[src/rtl/ifetch_unit_pkg.sv]
// ============================================================================
// Module : ifetch_unit_pkg
// Brief  : Shared encodings for the miniRV instruction fetch unit
// Rev    : 1.0  initial release
// ============================================================================
`default_nettype none

package ifetch_unit_pkg;

    typedef enum logic [1:0] {
        NPC_PC4   = 2'd0,
        NPC_PCIMM = 2'd1,
        NPC_IMM   = 2'd2
    } npc_op_e;

    typedef enum logic [1:0] {
        S_IDLE = 2'd0,
        S_REQ  = 2'd1,
        S_WAIT = 2'd2,
        S_DROP = 2'd3
    } fetch_state_e;

    localparam logic [31:0] NOP_INST = 32'h0000_0013;

    // Control-flow target, word aligned; the add wraps naturally at 32 bits.
    function automatic logic [31:0] redirect_target(
        input logic [1:0]  op,
        input logic [31:0] pc,
        input logic [31:0] imm,
        input logic [31:0] aluc
    );
        logic [31:0] t;
        t = (op == NPC_IMM) ? aluc : (pc + imm);
        return {t[31:2], 2'b00};
    endfunction

endpackage

`default_nettype wire

[src/rtl/ifetch_unit_buf.sv]
// ============================================================================
// Module : ifetch_buf
// Brief  : Small {pc, inst} FIFO with flush; head is driven from flops only
// Rev    : 1.0  initial release
// ============================================================================
`default_nettype none

module ifetch_buf
    import ifetch_unit_pkg::*;
#(
    parameter int DEPTH = 2,
    parameter int CW    = $clog2(DEPTH + 1)
) (
    input  logic          clk,
    input  logic          rst,
    input  logic          flush,
    input  logic          push,
    input  logic [31:0]   push_pc,
    input  logic [31:0]   push_inst,
    input  logic          pop,
    output logic [CW-1:0] count,
    output logic          head_valid,
    output logic [31:0]   head_pc,
    output logic [31:0]   head_inst
);

    localparam int AW = (DEPTH > 1) ? $clog2(DEPTH) : 1;

    logic [31:0]   pc_mem   [DEPTH];
    logic [31:0]   inst_mem [DEPTH];
    logic [AW-1:0] rd_ptr;
    logic [AW-1:0] wr_ptr;
    logic          do_push;
    logic          do_pop;

    assign head_valid = (count != '0);
    assign do_pop     = pop && head_valid;
    assign do_push    = push && ((count != CW'(DEPTH)) || do_pop);

    // Empty buffer presents a NOP at PC 0 so stale or flushed words never leak.
    assign head_pc    = head_valid ? pc_mem[rd_ptr]   : 32'h0000_0000;
    assign head_inst  = head_valid ? inst_mem[rd_ptr] : NOP_INST;

    always_ff @(posedge clk or posedge rst) begin
        if (rst) begin
            rd_ptr <= '0;
            wr_ptr <= '0;
            count  <= '0;
        end else if (flush) begin
            rd_ptr <= '0;
            wr_ptr <= '0;
            count  <= '0;
        end else begin
            if (do_push) wr_ptr <= wr_ptr + AW'(1);
            if (do_pop)  rd_ptr <= rd_ptr + AW'(1);
            count <= count + CW'(do_push) - CW'(do_pop);
        end
    end

    always_ff @(posedge clk) begin
        if (do_push && !flush) begin
            pc_mem[wr_ptr]   <= push_pc;
            inst_mem[wr_ptr] <= push_inst;
        end
    end

endmodule

`default_nettype wire

[src/rtl/ifetch_unit.sv]
// ============================================================================
// Module : ifetch_unit
// Brief  : PC owner and imem req/gnt/rvalid fetcher with redirect flushing
// Rev    : 1.0  initial release
// ============================================================================
`default_nettype none

module ifetch_unit
    import ifetch_unit_pkg::*;
#(
    parameter logic [31:0] RESET_PC  = 32'h0000_0000,
    parameter int          BUF_DEPTH = 2
) (
    input  logic        cpu_clk,
    input  logic        cpu_rst,
    output logic        imem_req,
    output logic [31:0] imem_addr,
    input  logic        imem_gnt,
    input  logic        imem_rvalid,
    input  logic [31:0] imem_rdata,
    output logic [31:0] IF_inst,
    output logic [31:0] IF_pc,
    output logic        IF_valid,
    input  logic        ID_ready,
    input  logic        redirect_valid,
    input  logic [1:0]  npc_op,
    input  logic [31:0] redirect_pc,
    input  logic [31:0] redirect_imm,
    input  logic [31:0] redirect_aluc
);

    localparam int CW = $clog2(BUF_DEPTH + 1);

    fetch_state_e  state;
    fetch_state_e  state_nxt;
    logic [31:0]   fetch_pc;
    logic [31:0]   fetch_pc_nxt;
    logic [31:0]   req_pc;
    logic [31:0]   req_pc_nxt;
    logic [CW-1:0] buf_count;
    logic [31:0]   occupancy;
    logic [31:0]   target;
    logic          outstanding;
    logic          pop;
    logic          issue_ok;
    logic          redirect;
    logic          granted;
    logic          push;

    // WAIT and DROP are exactly the states with one request in flight.
    assign outstanding = (state == S_WAIT) || (state == S_DROP);
    assign pop         = IF_valid & ID_ready;
    assign occupancy   = 32'(buf_count) + 32'(outstanding) - 32'(pop);
    assign issue_ok    = occupancy < 32'(BUF_DEPTH);

    assign redirect = redirect_valid && ((npc_op == NPC_PCIMM) || (npc_op == NPC_IMM));
    assign target   = redirect_target(npc_op, redirect_pc, redirect_imm, redirect_aluc);

    assign imem_req  = (state == S_REQ) || ((state == S_WAIT) && imem_rvalid && issue_ok);
    assign imem_addr = fetch_pc;
    assign granted   = imem_req && imem_gnt;
    assign push      = (state == S_WAIT) && imem_rvalid && !redirect;

    always_comb begin
        state_nxt    = state;
        fetch_pc_nxt = fetch_pc;
        req_pc_nxt   = req_pc;

        case (state)
            S_IDLE: if (issue_ok) state_nxt = S_REQ;
            S_REQ:  if (imem_gnt) state_nxt = S_WAIT;
            S_WAIT: begin
                if (imem_rvalid) begin
                    if (!issue_ok)     state_nxt = S_IDLE;
                    else if (imem_gnt) state_nxt = S_WAIT;
                    else               state_nxt = S_REQ;
                end
            end
            S_DROP: if (imem_rvalid) state_nxt = issue_ok ? S_REQ : S_IDLE;
            default: state_nxt = S_IDLE;
        endcase

        if (granted) begin
            fetch_pc_nxt = fetch_pc + 32'd4;
            req_pc_nxt   = fetch_pc;
        end

        // Any response still owed after this cycle belongs to the old path.
        if (redirect) begin
            fetch_pc_nxt = target;
            state_nxt    = ((outstanding && !imem_rvalid) || granted) ? S_DROP : S_REQ;
        end
    end

    always_ff @(posedge cpu_clk or posedge cpu_rst) begin
        if (cpu_rst) begin
            state    <= S_IDLE;
            fetch_pc <= RESET_PC;
            req_pc   <= RESET_PC;
        end else begin
            state    <= state_nxt;
            fetch_pc <= fetch_pc_nxt;
            req_pc   <= req_pc_nxt;
        end
    end

    ifetch_buf #(
        .DEPTH (BUF_DEPTH),
        .CW    (CW)
    ) u_buf (
        .clk        (cpu_clk),
        .rst        (cpu_rst),
        .flush      (redirect),
        .push       (push),
        .push_pc    (req_pc),
        .push_inst  (imem_rdata),
        .pop        (pop),
        .count      (buf_count),
        .head_valid (IF_valid),
        .head_pc    (IF_pc),
        .head_inst  (IF_inst)
    );

endmodule

`default_nettype wire

[config.mk]
export PLATFORM = asap7
export DESIGN_NAME = ifetch_unit
export DESIGN_NICKNAME = d
export VERILOG_FILES = /design/src/rtl/ifetch_unit_pkg.sv /design/src/rtl/ifetch_unit_buf.sv /design/src/rtl/ifetch_unit.sv
export SDC_FILE = /design/constraint.sdc
export NUM_CORES = 1
export LEC_CHECK = 0
export BUFFER_PORTS_ARGS = -buffer_cell BUFx2_ASAP7_75t_R
export CORE_MARGIN = 1
export CORE_UTILIZATION = 50
export CORNER = BC
export CTS_CLUSTER_DIAMETER = 40
export DETAILED_ROUTE_END_ITERATION = 16
export PLACE_DENSITY = 0.74
export RECOVER_POWER = 50
export SYNTH_ARGS = -nofsm -noshare
export SYNTH_HDL_FRONTEND = slang
export SYNTH_SLANG_ARGS = --single-unit
[constraint.sdc]
# times in ps, capacitances in fF
create_clock -name cpu_clk -period 480 [get_ports cpu_clk]
set_input_delay 72 -clock cpu_clk [delete_from_list [all_inputs] [get_ports cpu_clk]]
set_output_delay 72 -clock cpu_clk [all_outputs]
set_load 5 [all_outputs]
Word-level counts from Yosys, hierarchy flattened
Memory sizes are Yosys's and may differ from the RTL's.
Index checks and enable logic that the tools add are counted.
Widths: inputs -> output; s select.
{"block": "classes", "add_sub_neg": 8, "magnitude_cmp": 1, "eq_ne": 10, "muxes": 22, "n_bitwise": 1, "reduce_logical": 22}
{"cell": "$mux 32", "n": 5}
{"cell": "$add 32x3->32 const B", "n": 1}
{"cell": "$add 32x32->32", "n": 1}
{"cell": "$lt 32x2->1 const B", "n": 1}
{"cell": "$mux 2", "n": 9}
{"cell": "$ne 3x2->1 const B", "n": 4}
{"cell": "$logic_and 1x1->1", "n": 9}
{"cell": "$pmux 2 s4", "n": 1}
{"cell": "$reduce_bool 2->1", "n": 4}
{"cell": "$mux 1", "n": 7}
{"cell": "$eq 2x2->1 const B", "n": 3}
{"cell": "$logic_or 1x1->1", "n": 5}
{"cell": "$eq 2x1->1 const B", "n": 2}
{"cell": "$reduce_and 4->1", "n": 1}
{"cell": "$sub 3x1->4", "n": 1}
{"cell": "$add 2x1->3", "n": 1}
{"cell": "$add 1x1->1 const B", "n": 2}
{"cell": "$add 2x1->2", "n": 1}
{"cell": "$logic_not 1->1", "n": 2}
{"cell": "$logic_not 2->1", "n": 1}
{"cell": "$ne 2x2->1 const B", "n": 1}
{"cell": "$sub 2x1->2", "n": 1}
{"cell": "$and 1x1->1", "n": 1}
{"block": "totals", "register_bits": 70, "mem_bits_rw": 128, "input_bits": 136, "output_inout_bits": 98, "mem_count": 2}
{"name": "u_buf.inst_mem", "words": 2, "word_bits": 32, "read_ports": 1, "rd_ports_with_merged_regs": 0, "wr": 1, "line": "ifetch_unit_buf.sv:30", "text": "logic [31:0] inst_mem [DEPTH];"}
{"name": "u_buf.pc_mem", "words": 2, "word_bits": 32, "read_ports": 1, "rd_ports_with_merged_regs": 0, "wr": 1, "line": "ifetch_unit_buf.sv:29", "text": "logic [31:0] pc_mem [DEPTH];"}

Logic depth before layout (Yosys ltp)
Gate-level depths: netlist of the first run.
{"block": "depth", "ltp_word": 11, "ltp_mapped": 11, "depth_no_buf": 9}

Hierarchy
A second synthesis of the first run with hierarchy kept.
{"block": "hier_totals", "cells_unflattened": 1496, "hier_area_um2": 184.218}
{"mod": "ifetch_unit", "n_inst": 1, "cells_per_inst": 749, "area_each_um2": 92.714, "seq_area_each_um2": 23.503}
{"mod": "ifetch_buf", "n_inst": 1, "cells_per_inst": 747, "area_each_um2": 91.504, "seq_area_each_um2": 38.841}

Worst setup path after synthesis of the first run
OpenSTA, ideal clock, no wires.
{"block": "synth_path", "kind": "register to register", "from": "register fetch_pc[2], in the netlist imem_addr[2]", "to": "register fetch_pc[31], in the netlist imem_addr[31]", "arrival_ps": 336.6, "required_ps": 465.3, "setup_slack_ps": 128.7, "stages_incl_launch_ff": 10, "n_path_buf": 0, "synth_period_minus_slack_ps": 351.3, "cell_sequence": "DFFASRHQNx1 -> OR4x1 -> OR4x1 -> OR4x1 -> OR5x1 -> OR5x1 -> OR5x1 -> OR2x2 -> XNOR2x1 -> AO21x2"}
{"block": "synth_between", "elab_chain_len": 3}
{"element": "from (decl)", "line": "ifetch_unit.sv:36", "text": "logic [31:0] fetch_pc;"}
{"element": "from (signal assigned)", "line": "ifetch_unit.sv:102", "text": "fetch_pc <= fetch_pc_nxt;"}
{"element": "$add 32x3->32", "line": "ifetch_unit.sv:84", "text": "fetch_pc_nxt = fetch_pc + 32'd4;"}
{"element": "$mux 32", "line": "ifetch_unit.sv:83", "text": "if (granted) begin"}
{"element": "$mux 32", "line": "ifetch_unit.sv:89", "text": "if (redirect) begin"}
No other way between the ends. The select of a mux whose other input is x is not followed.
A chain may end at the register's enable or synchronous reset.

Final worst setup path of the first run
Same ends and word-level chain as after synthesis.

==> key figures, run 1 <==
Worst setup path
  – Critical Path Start Type: flop
  – Worst path arrival time: 427 ps
  – WP data required: 529 ps
  – Worst-path fanout max: 6
  – Worst setup EP type: flop
  – R2R setup slack: 101 ps
  – Critical path class: reg -> reg

CTS
  – Clock buffer count from CTS: 17
  – Post-cts resize count: 0
  – Later-pin clock latency in the skew report: 64 ps
  – CTS Buffer Depth: 2
  – CTS Sinks: 190
  – CTS root buf: BUFx4
  – H-Tree Depth: 4
  – Quantity of hold-fixing buffers added after cts: 0
  – Post-CTS Setup Bufs: 0
  – Clock slew at reported path FFs: 15 ps
  – CTS tree: built

Yosys
  – Top post-synthesis cells by area: DFFHQNx1 22%, DFFASRHQNx1 15%, NAND2x1 7.6%
  – Yosys warnings: 1
  – Most frequent cell after synthesis: NAND2x1
  – Most frequent cells after synthesis: 144 x NAND2x1, 139 x AO21x1, 133 x AND2x2
  – Synthesized area: 167 sq um
  – Count of different cell masters after synthesis: 38
  – Synth Flop Type: DFFHQNx1
  – Number of synthesized register bits: 190
  – Seq/Total Area, Yosys: 0.367
  – Mean post-synth cell area: 0.129 sq um
  – Post-Synthesis Cells: 1291
  – Area leader, netlist: DFFHQNx1
  – Area share of the leading cell type in the synthesized netlist: 0.217
  – Async SR Flop Fraction: 0.347

Power
  – Leak: 0.123 uW
  – Max IR drop VDD: 5.60 mV
  – Pwr/cell area: 15700 nW/um^2

Run status
  – Status: finished, violations left
  – Failing checks: max-capacitance violations, max-slew violations

Cells and area
  – NumNets Final: 1670
  – Share of layout cells above drive strength 1: 0.443
  – Antenna diode count: 0
  – Layout area overhead: 14.7%

STA
  – Final Skew: 4.47 ps
  – Worst-Margin Slew: 346 ps
  – Final max-slew violation count: 53
  – Rel. slew slack: -0.0807
  – Fin. Hold Viols: 0
  – Fmax: 2640 MHz
  – Setup TNS Final: 0 ps
  – Final min period: 379 ps
  – Final setup violation count: 0
  – Unrepaired setup endpoints after global routing: false
  – WHS: 21.4 ps
  – Part of the cycle the worst path needs: 0.789

Floorplanning
  – Die X: 20.3 um
  – Full die area: 410 sq um
  – Die Y: 20.3 um
  – Core Rows: 67
  – Starting density of the core: 0.506
  – Core Area: 329 sq um
  – Io pins: 234

Routing
  – Drt wl/cell: 2.04 um
  – First-pass detailed-route iteration total: 4
  – Final ANT Viol Nets: 0
  – Vias per inst: 7.05
  – Iteration-0 DRC Markers: 252
  – Vias: 11900
  – Drt total wl: 3430 um
  – DRC: 0

Global routing
  – Tot GR Track Use: 0.0998
  – Global-route wire length before repair: 5360 um
  – Vias in the first global route: 11000
  – Pin count of the biggest net entering global routing: 66
  – Total grt overflow: 0

Run
  – Max-Cap Viols: 1

Placed design
  – Placer Congestion: 0.565
  – # port buffers: 227
  – Hpwl dp: 2630 um

Hold path
  – Hold Path Class: in -> reg
final timing paths:
| path | from | endpoint | cells after the start |
|---|---|---|---|
| setup / recovery | imem_addr[2]$_DFFE_PP0P_ | imem_addr[31]$_DFFE_PP0P_ | 9 |
| hold / removal | imem_rdata[16] | u_buf.inst_mem[0][16]$_DFFE_PP_ | 2 |
| setup reg to reg | imem_addr[2]$_DFFE_PP0P_ | imem_addr[31]$_DFFE_PP0P_ | 9 |
| hold reg to reg | req_pc[29]$_DFFE_PP0P_ | u_buf.pc_mem[0][29]$_DFFE_PP_ | 1 |
| max in group asynchronous | cpu_rst | req_pc[13]$_DFFE_PP0P_ | 3 |
| min in group asynchronous | cpu_rst | req_pc[8]$_DFFE_PP0P_ | 2 |
flip-flops by register name, summed over array words and instances, names as in the netlist:
| signal | cells |
|---|---|
| u_buf.count | 2 |
| req_pc | 30 |
| u_buf.rd_ptr | 1 |
| u_buf.wr_ptr | 1 |
| imem_addr | 30 |
| u_buf.inst_mem | 64 |
| state | 2 |
| u_buf.pc_mem | 60 |
final cells by class:
| class | count | area [sq um] |
|---|---|---|
| Fill cell | 1741 | 138 |
| Timing Repair Buffer | 239 | 17.6 |
| Tie cell | 70 | 3.06 |
| Clock buffer | 23 | 5.26 |
| Inverter | 104 | 4.62 |
| Clock inverter | 9 | 0.816 |
| Sequential cell | 190 | 61.2 |
| Tap cell | 134 | 3.91 |
| Multi-Input combinational cell | 912 | 94.7 |
worst max-delay path, cell delays in order (launching register included):
cell and delay (ps):
DFFASRHQNx1 56, OR4x1 40, OR4x1 42, OR4x1 37
OR5x1 44, OR5x1 48, OR5x1 44, OR2x2 24
XNOR2x1 9, AO21x2 17
where the power goes:
part / internal (uW) / switching (uW)
sequential: 1020 / 205
combinational: 626 / 600
clock: 324 / 234
total: 1970 / 1040
kinds of logic (layout without fill, tap and decap cells):
kind of cell | Yosys count | after routing | share of synthesized area
AOI/OAI and AO/OA | 373 | 373 | 0.237
xor gates and xnor gates | 80 | 80 | 0.0771
adders and majority gates | 33 | 33 | 0.0260
buffers and inverters | 187 | 375 | 0.0640
DFF | 190 | 190 | 0.367
other | 2 | 70 | 0.000525
and+or+nand+nor | 426 | 426 | 0.229
metal layers:
metal / global-route usage / routed length, um / vias up
M1: - / - / 4774
M2: 0.232 / 1330 / 6356
M3: 0.198 / 1640 / 608
M4: 0.0325 / 337 / 115
M5: 0.0248 / 115 / 0
M6: 0 / 0 / 0
M7: 0 / 0 / -
placed cells by master (no fill, tap or decap), types with 66 or more instances in the layout:
| master | instances |
|---|---|
| DFFASRHQNx1 | 66 |
| OA21x2 | 74 |
| OA211x2 | 77 |
| AO21x1 | 139 |
| INVx1 | 103 |
| BUFx2 | 233 |
| NAND2x1 | 144 |
| TIEHIx1 | 66 |
| AND2x2 | 133 |
| DFFHQNx1 | 124 |
stage by stage:
stage               std cells   util  cell area, sq um  power (uW)  setup slack [ps]
floorplan                1359      -               170        2280               129
global placement         1649  0.563               185        2450               111
detailed placement       1649  0.563               185        2470               108
CTS                      1681  0.582               192        3020               103
global route             1681  0.581               191        3100              94.9
finish                   1681  0.581               191        3010               101
Power figures use the tool's default switching activity.
==> run 2: changes to the inputs <==
- ABC_AREA: not set -> 1
- PLACE_DENSITY: 0.74 -> 0.73
- clock period: 480 -> 380 ps (I/O delays scaled with it)
==> key figures, run 2 <==
Run status
  – Status: finished, violations left
  – Failing checks: max-capacitance violations, max-slew violations

Cells and area
  – Core Util, Final: 0.575 (-0.00590)
  – Antenna diode count: 0 (unchanged)
  – Layout area overhead: 13.2%
  – Commonest cells after routing, fill and taps aside: 231 x BUFx2, 209 x AO21x1, 199 x NOR2x1, 168 x NAND2x1, 145 x INVx1
  – Reg with most FFs: u_buf.inst_mem
  – Final instance area: 207 sq um (+8.3%)
  – NumNets Final: 1873 (+12%)
  – Top flop regs: u_buf.inst_mem x64, u_buf.pc_mem x60
  – Leading cell type in the layout, fill and taps excluded: BUFx2
  – Share of layout cells above drive strength 1: 0.275 (-0.168)
  – Max reg flops: 64 (unchanged)

Floorplanning
  – Io pins: 234 (unchanged)
  – Die X: 21.1 um (+4.3%)
  – Die Y: 21.1 um (+4.3%)
  – Full die area: 447 sq um (+8.8%)
  – Starting density of the core: 0.508 (+0.00178)
  – Core Area: 360 sq um (+9.4%)
  – Core Rows: 70 (+4.5%)

Hold path
  – Hold path start: imem_rdata[7]
  – Hold Path Stages: 2 (unchanged)
  – Hold Path Class: in -> reg
  – Worst Hold Endpoint: u_buf.inst_mem[0][7]$_DFFE_PP_

CTS
  – CTS Sinks: 190 (unchanged)
  – Quantity of hold-fixing buffers added after cts: 0 (unchanged)
  – Clock slew at reported path FFs: 16 ps (about the same)
  – CTS tree: built
  – CTS root buf: BUFx4
  – Post-cts resize count: 0 (unchanged)
  – CTS Buffer Depth: 2 (unchanged)
  – Clock buffer count from CTS: 17 (unchanged)
  – H-Tree Depth: 4 (unchanged)
  – Post-CTS Setup Bufs: 0 (unchanged)
  – Later-pin clock latency in the skew report: 65 ps (about the same)

Yosys
  – Post-synthesis adder-cell area fraction: 0 (-0.0260)
  – Largest family of logic cells by synthesized area: compound AO/OA/AOI/OAI gates
  – Synth Flop Type: DFFHQNx1
  – Synthesized area: 183 sq um (+9.8%)
  – Post-Synthesis Cells: 1481 (+15%)
  – Area leader, netlist: DFFHQNx1
  – Most frequent cell after synthesis: AO21x1
  – Top post-synthesis cells by area: DFFHQNx1 20%, DFFASRHQNx1 14%, AO21x1 10%
  – Yosys warnings: 1 (unchanged)
  – Mean post-synth cell area: 0.124 sq um (-4.3%)
  – Most frequent cells after synthesis: 209 x AO21x1, 199 x NOR2x1, 168 x NAND2x1
  – Number of synthesized register bits: 190 (unchanged)
  – Async SR Flop Fraction: 0.347 (unchanged)
  – Post-synthesis xor/xnor area fraction: 0.0606 (-0.0165)
  – Count of different cell masters after synthesis: 37 (-2.6%)
  – Area share of the leading cell type in the synthesized netlist: 0.198 (-0.0194)
  – Simple-gate portion of the synthesized area: 0.227 (-0.00141)
  – Compound-cell area share of the yosys netlist: 0.307 (+0.0703)
  – Seq/Total Area, Yosys: 0.334 (-0.0328)

Worst setup path
  – Cell family with most CP delay: simple AND/OR/NAND/NOR gates
  – Worst setup EP type: flop
  – Crit path buffers/inverters: 3 (+3)
  – R2R setup slack: 29 ps (-72 ps)
  – Worst-path cell chain: INVx1 -> AND3x1 -> INVx1 -> AO21x1 -> NOR2x1 -> NAND2x1 -> BUFx6f -> NAND2x1 -> OA21x2
  – Worst-path fanout max: 50 (+44)
  – FF-to-FF Start: state[1]$_DFFE_PP0P_
  – Worst path max stage delay: 55 ps (about the same)
  – RR Endpoint: u_buf.inst_mem[1][26]$_DFFE_PP_
  – Depth of the worst register-to-register path: 9 (unchanged)
  – Critical path class: reg -> reg
  – Worst path arrival time: 409 ps (-18 ps)
  – Critical Path Start Type: flop
  – WP data required: 439 ps (-90 ps)
  – CP max stage cell: DFFASRHQNx1

STA
  – Final setup violation count: 0 (unchanged)
  – Final min period: 351 ps (-28.1 ps)
  – Setup TNS Final: 0 ps (unchanged)
  – Final max-slew violation count: 67 (+26%)
  – Unrepaired setup endpoints after global routing: false
  – Final Skew: 5.35 ps (+0.883 ps)
  – Fin. Hold Viols: 0 (unchanged)
  – Part of the cycle the worst path needs: 0.922 (+0.134)
  – Rel. slew slack: -0.361 (-0.280)
  – Fmax: 2850 MHz (+8.0%)
  – Worst-Margin Slew: 435 ps (+89.6 ps)

Placed design
  – # port buffers: 227 (unchanged)
  – Dpl cell area: 203 sq um (+9.2%)
  – Placer Congestion: 0.574 (+1.6%)
  – Hpwl dp: 2990 um (+13%)

Global routing
  – Vias in the first global route: 12300 (+12%)
  – Tot GR Track Use: 0.104 (+0.00416)
  – Global-route wire length before repair: 6130 um (+14%)
  – Total grt overflow: 0 (unchanged)
  – Pin count of the biggest net entering global routing: 67 (+1.5%)

Routing
  – DRC: 0 (unchanged)
  – Iteration-0 DRC Markers: 258 (+2.4%)
  – Vias: 13300 (+12%)
  – Drt total wl: 3810 um (+11%)
  – Vias per inst: 7.02 (-0.46%)
  – Final ANT Viol Nets: 0 (unchanged)
  – First-pass detailed-route iteration total: 4 (unchanged)
  – Drt wl/cell: 2.02 um (-0.99%)

Run
  – Max-Cap Viols: 1 (unchanged)

Power
  – Max IR drop VDD: 5.93 mV (+6.0%)
  – Leak: 0.117 uW (-5.2%)
  – Pwr/cell area: 19400 nW/um^2 (+23%)
-- run 2: changes by cell type in the layout (fill, tap and decap cells not counted), sizes merged, moves of 17 or more --
cell | before | now
OA21 | 74 | 91
AOI21 | 41 | 144
NOR2 | 41 | 203
NAND2 | 144 | 174
INV | 113 | 163
OR3 | 39 | 1
OAI21 | 9 | 90
OA211 | 77 | 1
AND2 | 133 | 29
MAJ | 33 | 0
AO21 | 140 | 209
-- run 2: through the flow --
step	power, uW	hold slack, ps	cells	setup WS [ps]
2_1_floorplan	3160	42.0	1549	142
3_5_place_dp	3440	43.9	1858	82.6
6_report	4020	6.28	1890	29.5
3_3_place_gp	3420	43.4	1858	84.9
4_1_cts	4030	4.03	1890	53.9
5_1_grt	4150	2.59	1890	29.1
-- run 2: cell families after synthesis --
family	Yosys count
flops	190
compound gates	543
xor+xnor	69
other cells	2
simple gates	452
buf+inv	225
-- run 2: where the power goes --
group | internal, uW | leakage (uW) | switching (uW)
Combinational | 795 | 0.0872 | 975
Sequential | 1350 | 0.0255 | 298
Clock | 301 | 0.00445 | 295
-- run 2: area by class of cell --
class	instances	area, sq um
Fill cell	2016	153
Multi-Input combinational cell	1064	109
Sequential cell	190	61.2
Timing Repair Buffer	243	18.3
Inverter	151	6.75
Tap cell	140	4.08
Clock buffer	20	3.85
Tie cell	70	3.06
Clock inverter	12	1.08
-- run 2: worst max path at each step --
stage,from,to,slack (ps),depth (start not counted)
floorplan,imem_addr[2]$_DFFE_PP0P_,imem_addr[27]$_DFFE_PP0P_,142,12
global placement,state[1]$_DFFE_PP0P_,u_buf.inst_mem[1][26]$_DFFE_PP_,85,9
detailed placement,state[1]$_DFFE_PP0P_,u_buf.inst_mem[1][28]$_DFFE_PP_,83,9
CTS,u_buf.count[1]$_DFF_PP0_,IF_inst[4],54,5
global route,state[1]$_DFFE_PP0P_,u_buf.inst_mem[0][29]$_DFFE_PP_,29,9
finish,state[1]$_DFFE_PP0P_,u_buf.inst_mem[1][26]$_DFFE_PP_,29,9
-- run 2: routing by layer --
layer,wire length [um],global-route usage,part of all wire,vias up
M2,1520,0.246,0.40,7174
M5,132,0.0276,0.035,0
M4,298,0.0250,0.078,142
M7,0,0,0,-
M6,0,0,0,0
M3,1870,0.208,0.49,681
M1,-,-,-,5268
==> run 3: changes to the inputs <==
- BUFFER_PORTS_ARGS: -buffer_cell BUFx2_ASAP7_75t_R -> -buffer_cell BUFx3_ASAP7_75t_R
==> key figures, run 3 (same netlist as run 2, synthesis figures left out) <==
STA
  – Unrepaired setup endpoints after global routing: false
  – Fin. Hold Viols: 0 (unchanged)
  – Part of the cycle the worst path needs: 0.928 (+0.00523)
  – Fmax: 2840 MHz (-0.56%)
  – Rel. slew slack: -0.334 (+0.0268)
  – Final worst slack: 27.5 ps (-1.99 ps)
  – Setup TNS Final: 0 ps (unchanged)
  – WHS: 4.63 ps (-1.66 ps)
  – Worst-Margin Slew: 427 ps (-8.58 ps)
  – Final Skew: 5.64 ps (+0.294 ps)
  – Final max-slew violation count: 67 (unchanged)
  – Final min period: 353 ps (+1.99 ps)
  – Final setup violation count: 0 (unchanged)

Global routing
  – GRT M4 Usage: 0.0267 (+0.00164)
  – Pin count of the biggest net entering global routing: 67 (unchanged)
  – GR peak layer: M2
  – GR Util M3: 0.205 (-0.00325)
  – Tot GR Track Use: 0.104 (+0.000134)
  – M2 Use GR: 0.249 (+0.00298)
  – Vias in the first global route: 12200 (-0.91%)
  – Total grt overflow: 0 (unchanged)
  – Global-route wire length before repair: 6140 um (+0.16%)

Power
  – Internal power: 2470 uW (+0.82%)
  – Clk network pwr share: 0.152 (+0.004)
  – Combinational share of power: 0.442 (about the same)
  – Switching Share: 0.392 (+0.00207)
  – Max IR drop VDD: 5.83 mV (-1.8%)
  – Power Total: 4060 uW (+1.2%)
  – Pwr/cell area: 19300 nW/um^2 (-0.66%)
  – Net Switching: 1590 uW (+1.7%)
  – Seq pwr share: 0.406 (-0.005)
  – Leak: 0.122 uW (+4.5%)

Worst setup path
  – Worst setup EP type: flop
  – Critical path class: reg -> reg
  – Worst path arrival time: 417 ps (+8 ps)
  – Worst path max stage delay: 83 ps (+28 ps)
  – Worst-path fanout max: 52 (+4.0%)
  – Depth of the worst register-to-register path: 9 (unchanged)
  – FF-to-FF Start: state[1]$_DFFE_PP0P_
  – RR Endpoint: u_buf.inst_mem[0][23]$_DFFE_PP_
  – Worst-path cell chain: INVx1 -> AND3x1 -> INVx1 -> AO21x1 -> NOR2x1 -> AND2x2 -> BUFx6f -> NOR2x1 -> AO21x1
  – R2R setup slack: 27 ps (-2 ps)
  – CP Capture Point: u_buf.inst_mem[0][23]$_DFFE_PP_
  – Setup crit start: state[1]$_DFFE_PP0P_
  – WP data required: 444 ps (+6 ps)
  – Critical Path Start Type: flop
  – CP max stage cell: AND2x2

Placed design
  – Pre-CTS WS: 51.2 ps (-31.4 ps)
  – Placer Congestion: 0.577 (+0.58%)
  – Hpwl dp: 2980 um (-0.23%)
  – # port buffers: 227 (unchanged)
  – Dpl cells: 1855 (-0.16%)

Floorplanning
  – Die Y: 21.1 um (unchanged)
  – Core Area: 360 sq um (unchanged)
  – Die X: 21.1 um (unchanged)
  – Core Rows: 70 (unchanged)
  – Full die area: 447 sq um (unchanged)
  – Starting density of the core: 0.508 (unchanged)
  – Io pins: 234 (unchanged)

CTS
  – CTS Buffer Depth: 2 (unchanged)
  – H-Tree Depth: 4 (unchanged)
  – CTS root buf: BUFx4
  – Later-pin clock latency in the skew report: 66 ps (about the same)
  – Clock buffer count from CTS: 17 (unchanged)
  – CTS Sinks: 190 (unchanged)
  – CTS tree: built
  – Clock slew at reported path FFs: 17 ps (about the same)

Cells and area
  – FILL cells: 2029 (+0.64%)
  – Top flop regs: u_buf.inst_mem x64, u_buf.pc_mem x60
  – Non-Filler Instances: 1890 (unchanged)
  – Reg with most FFs: u_buf.inst_mem
  – Leading cell type in the layout, fill and taps excluded: AO21x1
  – Antenna diode count: 0 (unchanged)
  – Commonest cells after routing, fill and taps aside: 209 x AO21x1, 199 x NOR2x1, 198 x BUFx3, 169 x NAND2x1, 145 x INVx1
  – Max reg flops: 64 (unchanged)
  – Share of layout cells above drive strength 1: 0.274 (-0.00114)
  – NumNets Final: 1873 (unchanged)
  – Layout area overhead: 15.2%

Routing
  – Drt wl/cell: 2.01 um (-0.16%)
  – First-pass detailed-route iteration total: 4 (unchanged)
  – Drt total wl: 3810 um (-0.16%)
  – Final ANT Viol Nets: 0 (unchanged)
  – Iteration-0 DRC Markers: 261 (+1.2%)
  – DRC: 0 (unchanged)
  – Vias: 13200 (-0.71%)
  – Vias per inst: 6.97 (-0.71%)

Hold path
  – Hold Path Class: in -> reg

Run
  – Max-Cap Viols: 1 (unchanged)

Run status
  – Failing checks: max-capacitance violations, max-slew violations
  – Status: finished, violations left
==> run 3: repair_timing <==
item / CTS / global route
hold endpoints to repair: 0 / 3
setup buffers: 0 / 0
gates resized for setup: 0 / 0
hold buffers: 0 / 3
==> run 3: power groups by stage <==
stage	registers, uW	logic, uW	clock network, uW
6_report	1650	1800	619
5_1_grt	1670	1880	648
4_1_cts	1650	1820	625
3_5_place_dp	1670	1820	0
3_3_place_gp	1670	1800	0
2_1_floorplan	1640	1520	0
==> run 3: through the flow <==
stage           util  cell area, sq um
6_report       0.586               211
5_1_grt        0.586               211
4_1_cts        0.588               212
3_5_place_dp   0.571               206
3_3_place_gp   0.571               206
2_1_floorplan      -               186
==> run 3: worst min path at each step <==
stage / end / cells after the start / start / slack [ps]
finish: u_buf.inst_mem[0][26]$_DFFE_PP_ / 2 / imem_rdata[26] / 5
global route: u_buf.inst_mem[0][26]$_DFFE_PP_ / 2 / imem_rdata[26] / 0.2
CTS: u_buf.inst_mem[0][24]$_DFFE_PP_ / 2 / imem_rdata[24] / 2
detailed placement: u_buf.inst_mem[1][8]$_DFFE_PP_ / 2 / u_buf.inst_mem[1][8]$_DFFE_PP_ / 44
global placement: u_buf.inst_mem[1][3]$_DFFE_PP_ / 2 / u_buf.inst_mem[1][3]$_DFFE_PP_ / 44
floorplan: imem_addr[12]$_DFFE_PP0P_ / 1 / imem_addr[12]$_DFFE_PP0P_ / 42
==> run 3: area by class of cell <==
class	instances	area (sq um)	share of cell area
Clock buffer	18	3.60	0.0171
Clock inverter	14	2.39	0.0113
Inverter	151	6.75	0.0320
Multi-Input combinational cell	1064	109	0.515
Sequential cell	190	61.2	0.290
Tap cell	140	4.08	0.0194
Tie cell	70	3.06	0.0145
Timing Repair Buffer	243	21.2	0.100
==> run 3: critical path: cells and delay by family (launching register included) <==
kind | cells | cell delay, ps
and+or+nand+nor | 4 | 151
buffers and inverters | 3 | 70
DFF | 1 | 56
AOI/OAI and AO/OA | 2 | 39
==> run 3: layer usage <==
metal  share of wire  routed length, um
M3              0.48               1850
M6                 0                  0
M7                 0                  0
M5             0.034                129
M4             0.074                283
M2              0.41               1550
